### src/rtl/sum_seq_n_pkg.sv
// sum_pkg: shared types for the sequential K-bit-per-cycle adder (sum_seq_n).
//   state_t   : FSM state encoding
//   cnt_width : chunk-counter width for P chunks (clog2 of P, at least 1 bit)
package sum_pkg;

   typedef enum logic [1:0] {
      ST_IDLE = 2'd0,
      ST_RUN  = 2'd1,
      ST_DONE = 2'd2
   } state_t;

   function automatic int cnt_width(input int p);
      return (p > 1) ? $clog2(p) : 1;
   endfunction

endpackage

### src/rtl/sum_seq_n_if.sv
// sum_seq_n_if: request/result bundle for sum_seq_n.
//   master : drives start, sub, a, b; receives busy, done, y, cout, ovf, zero
//   slave  : the adder side
interface sum_seq_n_if #(
   parameter int M = 16
);
   logic         start;
   logic         sub;
   logic [M-1:0] a;
   logic [M-1:0] b;
   logic         busy;
   logic         done;
   logic [M-1:0] y;
   logic         cout;
   logic         ovf;
   logic         zero;

   modport master (
      output start, sub, a, b,
      input  busy, done, y, cout, ovf, zero
   );

   modport slave (
      input  start, sub, a, b,
      output busy, done, y, cout, ovf, zero
   );
endinterface

### src/rtl/sum_seq_n_chunk.sv
// sum_chunk: K-bit combinational ripple-carry adder slice.
//   a, b  : K-bit operands
//   cin   : carry in
//   s     : K-bit sum
//   cout  : carry out of the slice MSB
//   c_msb : carry into the slice MSB (used for overflow on the top chunk)
module sum_chunk #(
   parameter int K = 4
) (
   input  logic [K-1:0] a,
   input  logic [K-1:0] b,
   input  logic         cin,
   output logic [K-1:0] s,
   output logic         cout,
   output logic         c_msb
);

   logic [K:0] c;

   always_comb begin
      s    = '0;
      c    = '0;
      c[0] = cin;
      for (int j = 0; j < K; j++) begin
         s[j]   = a[j] ^ b[j] ^ c[j];
         c[j+1] = (a[j] & b[j]) | (c[j] & (a[j] ^ b[j]));
      end
   end

   assign cout  = c[K];
   assign c_msb = c[K-1];

endmodule

### src/rtl/sum_seq_n.sv
// sum_seq_n: sequential adder/subtractor, K bits per clock, M-bit operands.
//   clk   : rising-edge clock
//   rst_n : synchronous reset, active low
//   bus   : sum_seq_n_if.slave (start/sub/a/b in; busy/done/y/cout/ovf/zero out)
// Optional feature: define SUM_SEQ_SAT_EN to saturate y on signed overflow;
// otherwise y wraps modulo 2^M. cout/ovf always describe the raw sum.
//
// state   | meaning
// --------+------------------------------------------------------------
// ST_IDLE | waiting for start
// ST_RUN  | adding one K-bit chunk per cycle, busy=1
// ST_DONE | results registered, done=1 for this single cycle
module sum_seq_n
   import sum_pkg::*;
#(
   parameter int M = 16,
   parameter int K = 4
) (
   input  logic         clk,
   input  logic         rst_n,
   sum_seq_n_if.slave   bus
);

   localparam int P  = M / K;
   localparam int CW = cnt_width(P);

   state_t         state_q;
   logic [CW-1:0]  cnt_q;
   logic           carry_q;
   logic [M-1:0]   a_q;
   logic [M-1:0]   b_q;
   logic [M-1:0]   sum_q;

   logic           busy_q;
   logic           done_q;
   logic [M-1:0]   y_q;
   logic           cout_q;
   logic           ovf_q;
   logic           zero_q;

   logic [K-1:0]   ch_a;
   logic [K-1:0]   ch_b;
   logic [K-1:0]   ch_s;
   logic           ch_cout;
   logic           ch_cmsb;
   logic [M-1:0]   res_raw_d;
   logic [M-1:0]   res_y_d;
   logic           ovf_d;
   logic           last_chunk;

   assign ch_a = a_q[cnt_q*K +: K];
   assign ch_b = b_q[cnt_q*K +: K];

   sum_chunk #(.K(K)) u_chunk (
      .a     (ch_a),
      .b     (ch_b),
      .cin   (carry_q),
      .s     (ch_s),
      .cout  (ch_cout),
      .c_msb (ch_cmsb)
   );

   // Partial result with the current chunk merged in; on the last chunk this
   // is the complete sum.
   always_comb begin
      res_raw_d = sum_q;
      res_raw_d[cnt_q*K +: K] = ch_s;
   end

   assign ovf_d      = ch_cmsb ^ ch_cout;
   assign last_chunk = (cnt_q == CW'(P - 1));

`ifdef SUM_SEQ_SAT_EN
   // On overflow both operand MSBs are equal, so a's MSB gives the direction.
   always_comb begin
      res_y_d = res_raw_d;
      if (ovf_d) begin
         res_y_d = a_q[M-1] ? {1'b1, {(M-1){1'b0}}} : {1'b0, {(M-1){1'b1}}};
      end
   end
`else
   assign res_y_d = res_raw_d;
`endif

   always_ff @(posedge clk) begin
      if (!rst_n) begin
         state_q <= ST_IDLE;
         cnt_q   <= '0;
         carry_q <= 1'b0;
         a_q     <= '0;
         b_q     <= '0;
         sum_q   <= '0;
         busy_q  <= 1'b0;
         done_q  <= 1'b0;
         y_q     <= '0;
         cout_q  <= 1'b0;
         ovf_q   <= 1'b0;
         zero_q  <= 1'b0;
      end else begin
         done_q <= 1'b0;
         case (state_q)
            ST_IDLE, ST_DONE: begin
               if (bus.start) begin
                  a_q     <= bus.a;
                  b_q     <= bus.sub ? ~bus.b : bus.b;
                  carry_q <= bus.sub;
                  cnt_q   <= '0;
                  state_q <= ST_RUN;
                  busy_q  <= 1'b1;
               end else begin
                  state_q <= ST_IDLE;
               end
            end
            ST_RUN: begin
               sum_q   <= res_raw_d;
               carry_q <= ch_cout;
               cnt_q   <= cnt_q + 1'b1;
               if (last_chunk) begin
                  state_q <= ST_DONE;
                  busy_q  <= 1'b0;
                  done_q  <= 1'b1;
                  y_q     <= res_y_d;
                  cout_q  <= ch_cout;
                  ovf_q   <= ovf_d;
                  zero_q  <= (res_y_d == '0);
               end
            end
            default: begin
               state_q <= ST_IDLE;
               busy_q  <= 1'b0;
            end
         endcase
      end
   end

   assign bus.busy = busy_q;
   assign bus.done = done_q;
   assign bus.y    = y_q;
   assign bus.cout = cout_q;
   assign bus.ovf  = ovf_q;
   assign bus.zero = zero_q;

endmodule
### src/flat_wrapper.sv
// flat-port wrapper written by rule: the top's interface ports become plain ports
module sum_seq_n_flat import sum_pkg::*;
#(
   parameter int M = 16,
   parameter int K = 4
)
  (clk, rst_n, bus_start, bus_sub, bus_a, bus_b, bus_busy, bus_done, bus_y, bus_cout, bus_ovf, bus_zero);
  sum_seq_n_if #(.M(M)) bus_i ();
  input  logic clk;
  input  logic rst_n;
  input wire logic [$bits(bus_i.start)-1:0] bus_start;
  input wire logic [$bits(bus_i.sub)-1:0] bus_sub;
  input wire logic [$bits(bus_i.a)-1:0] bus_a;
  input wire logic [$bits(bus_i.b)-1:0] bus_b;
  output wire logic [$bits(bus_i.busy)-1:0] bus_busy;
  output wire logic [$bits(bus_i.done)-1:0] bus_done;
  output wire logic [$bits(bus_i.y)-1:0] bus_y;
  output wire logic [$bits(bus_i.cout)-1:0] bus_cout;
  output wire logic [$bits(bus_i.ovf)-1:0] bus_ovf;
  output wire logic [$bits(bus_i.zero)-1:0] bus_zero;
  assign bus_i.start = bus_start;
  assign bus_i.sub = bus_sub;
  assign bus_i.a = bus_a;
  assign bus_i.b = bus_b;
  assign bus_busy = bus_i.busy;
  assign bus_done = bus_i.done;
  assign bus_y = bus_i.y;
  assign bus_cout = bus_i.cout;
  assign bus_ovf = bus_i.ovf;
  assign bus_zero = bus_i.zero;
  sum_seq_n #(.M(M), .K(K)) u_core (.clk(clk), .rst_n(rst_n), .bus(bus_i));
endmodule
### config.mk
export PLATFORM = asap7
export DESIGN_NAME = sum_seq_n_flat
export DESIGN_NICKNAME = d
export VERILOG_FILES = /design/src/rtl/sum_seq_n_pkg.sv /design/src/rtl/sum_seq_n_if.sv /design/src/rtl/sum_seq_n_chunk.sv /design/src/rtl/sum_seq_n.sv /design/src/flat_wrapper.sv
export SDC_FILE = /design/constraint.sdc
export NUM_CORES = 1
export LEC_CHECK = 0
export CAP_MARGIN = 20
export CORE_MARGIN = 1
export CORE_UTILIZATION = 30
export CORNER = TC
export DETAILED_ROUTE_END_ITERATION = 12
export DONT_BUFFER_PORTS = 1
export PLACE_DENSITY = 0.5
export SLEW_MARGIN = 20
export SYNTH_ARGS = -nofsm -noshare
export SYNTH_HDL_FRONTEND = slang
export SYNTH_SLANG_ARGS = --single-unit
### constraint.sdc
# times in ps, capacitances in fF
create_clock -name clk -period 1175 [get_ports clk]
set_input_delay 352.5 -clock clk [delete_from_list [all_inputs] [get_ports clk]]
set_output_delay 352.5 -clock clk [all_outputs]
set_load 3 [all_outputs]
==> impl_results.md <==
* Fin nets at 415
* Average size of a mapped cell at 0.130 um^2
* CTS Hold Bufs at 0
* Die Ht at 15.1 um
* Hold Crit Class: reg2reg
* Req. time, crit path at 1228 ps
* Simple-gate area share of the yosys netlist at 0.183
* Post-CTS setup buffer count at 0
* Yosys top cell area share at 0.410
* Router iterations before antenna repair at 3
* WHS Path Cells at 1
* CTS Buf Count at 9
* Reg2reg path depth at 15
* Adder-cell share of the synthesized area at 0.0160
* Worst-path fanout max at 22
* Relative slew slack at 0.313
* Clock Path Buffers at 2
* RSZ-0062 raised after global routing: no
* Sw power at 0.0000452 W
* XOR/XNOR Fraction of Synth Area at 0.0533
* Dominant cell type by area after synthesis: DFFHQNx1
* Dominant cells by area after synthesis: DFFHQNx1 41%, OA211x2 16%, NAND2x1 8.4%
* Gpl congestion at 0.533
* Placed insts at 460
* Worst Setup Start Kind: flop
* Synth unique cells at 25
* Antenna diode count at 0
* Row cnt at 48
* Share of layout cells above drive strength 1 at 0.368
* Post-Syn Nets at 433
* PwrDens at 3080 nW/um^2
* Core Box Area at 169 um^2
* VDD IR-drop max at 0.748 mV
* M2 WL at 388 um
* Final hold vios at 0
* All-Layer GR Usage at 0.0528
* Largest family of logic cells by synthesized area: compound AO/OA/AOI/OAI gates
* Syn Inst Count at 393
* Vias in the first global route at 2985
* Hold_sp: u_core.sum_q[12]
* Vias at 3132
* Die width at 15.1 um
* Fin crit share at 0.590
* Post-synthesis sequential area ratio at 0.410
* Die footprint at 227 um^2
* Via density at 6.58
* Final WL at 939 um
* DPL Wire Length at 653 um
* CTS H-tree depth at 3
* Run status: completed
* Cell internal pwr at 0.000120 W
* Seq pwr share at 0.489
* CTS clk-pin slew, worst paths at 25 ps
* GRT overflow at 0
* Switching Share at 0.274
* Largest net degree at the start of global routing at 65
* Clock sink count at 72
* Area grow syn2layout at 4.90%
* Achievable Freq at 1.44 GHz
* WHS Endpoint: u_core.sum_q[12]
* Root buf cell: BUFx4
* Clock latency on the worst-skew pair at 64 ps
* DRC errors left at 0
* CTS tree: done
* Post-synthesis compound-gate area fraction at 0.247
* Setup slack, reg-to-reg at 482 ps
* Resize count post-CTS at 0
* Setup CP Type: reg2reg
* Finished Layout Cells at 476
* Antenna Nets Post-Route at 0
* CP arrival at 746 ps
* Fillers at 811
* Yosys reg bits at 72
* Slew Limit Fails at 0
* IO Pins at 57
* WHS at 52.4 ps
* Endpoints failing setup at 0
* Synthesized area at 51.1 um^2
* Setup Total Neg Slack at 0 ps
* Worst Setup End Kind: flop
* Clock power frac at 0.338
* First-pass GRT wire length at 1510 um
* 1st-iter DRT viols at 105
* Worst Max-Slew Pin Slew at 220 ps
* Yosys warns at 1
* M3 wire length at 417 um
* RR Endpoint: u_core.bus.zero
* Min Tclk post-route at 693 ps
* FF-to-FF Start: u_core.cnt_q[0]
* Clock skew at 4.13 ps
* Combinational fraction of design power at 0.173
* Max cap viols at 0
* DR WL M4 at 79 um
* WL per Instance at 1.97 um
* Port bufs at 0
* Starting Density at 0.303
* Leakage at 46.0 nW
* Final core utilization at 0.318
-- final cells by class --
| cell class | count | area, um^2 | share of cell area |
|---|---|---|---|
| repair buffers | 1 | 0.0875 | 0.00163 |
| clock inverters | 5 | 0.423 | 0.00788 |
| flip-flops and latches | 72 | 21.0 | 0.392 |
| multi-input cells | 239 | 25.5 | 0.475 |
| inverters | 52 | 2.27 | 0.0424 |
| clock buffers | 11 | 1.56 | 0.0291 |
| well taps | 96 | 2.80 | 0.0522 |
-- stage by stage --
step                      setup slack (ps)  cell area, um^2  power (W)
after global routing                   443             53.7   0.000170
final                                  482             53.7   0.000165
after CTS                              484             53.7   0.000166
after global placement                 493             51.7   0.000112
after detailed placement               482             51.7   0.000112
after floorplan                        584             51.1   0.000111
-- sequential cells by signal, summed over array words and instances, names as in the netlist --
signal	flops
u_core.state_q	2
u_core.bus.busy	1
u_core.a_q	16
u_core.bus.done	1
u_core.cnt_q	2
u_core.bus.y	16
u_core.carry_q	1
u_core.bus.zero	1
u_core.bus.ovf	1
u_core.b_q	16
u_core.bus.cout	1
u_core.sum_q	14
-- logic make-up after synthesis --
family,count (synthesis)
fa+ha+maj,4
buf+inv,82
xor+xnor,17
flops,72
simple gates,104
compound gates,114
-- worst max-delay path, cell delays in order, from the launching register on --
cell      delay (ps)
DFFHQNx1         124
INVx1             80
OA211x2           69
AO21x1            29
FAx1              25
INVx1             17
FAx1              22
INVx1             18
FAx1              31
INVx1             21
FAx1              88
INVx1             31
OR3x1             36
AOI21x1           13
AND5x1            41
AO32x2            29
-- layout by cell type, fill, tap and decap left out, types with 9 or more instances in the layout --
cell	instances
AO21x1	22
AOI21x1	11
BUFx4	9
DFFHQNx1	71
INVx1	52
NAND2x1	49
NOR2x1	11
OA211x2	69
OR2x2	22
XOR2x2	17
-- cell usage after synthesis (all sizes together) --
master and instances:
OA211 69, NOR2 12, AND4 3, AO32 3, AND2 5, AOI21 11
OA21 6, NAND2 49, DFFHQN 72, INV 52, OAI21 2, AND5 1
OR2 22, BUF 30, OA22 1, AND3 8, OR3 4, XOR2 17
AO21 22, FA 4
-- power groups by stage --
| stage | logic (W) | clock network [W] | registers, W |
|---|---|---|---|
| floorplan | 0.0000285 | 0 | 0.0000826 |
| CTS | 0.0000287 | 0.0000568 | 0.0000808 |
| global placement | 0.0000285 | 0 | 0.0000838 |
| detailed placement | 0.0000286 | 0 | 0.0000838 |
| global route | 0.0000302 | 0.0000591 | 0.0000810 |
| finish | 0.0000285 | 0.0000558 | 0.0000807 |
-- per-layer routing --
| metal | share of wire | vias to the layer above | track usage |
|---|---|---|---|
| M1 | - | 1267 | - |
| M2 | 0.41 | 1694 | 0.112 |
| M3 | 0.44 | 126 | 0.0976 |
| M4 | 0.084 | 45 | 0.0277 |
| M5 | 0.056 | 0 | 0.0226 |
| M6 | 0 | 0 | 0 |
| M7 | 0 | - | 0 |
-- worst max-delay path by stage --
| stage | slack [ps] | cells after the start | from | endpoint |
|---|---|---|---|---|
| 2_1_floorplan | 584 | 18 | u_core.cnt_q[1] | u_core.bus.zero |
| 3_3_place_gp | 493 | 15 | u_core.cnt_q[0] | u_core.bus.zero |
| 3_5_place_dp | 482 | 15 | u_core.cnt_q[0] | u_core.bus.zero |
| 4_1_cts | 484 | 15 | u_core.cnt_q[0] | u_core.bus.zero |
| 5_1_grt | 443 | 15 | u_core.cnt_q[0] | u_core.bus.zero |
| 6_report | 482 | 15 | u_core.cnt_q[0] | u_core.bus.zero |
Power figures use the tool's default switching activity.
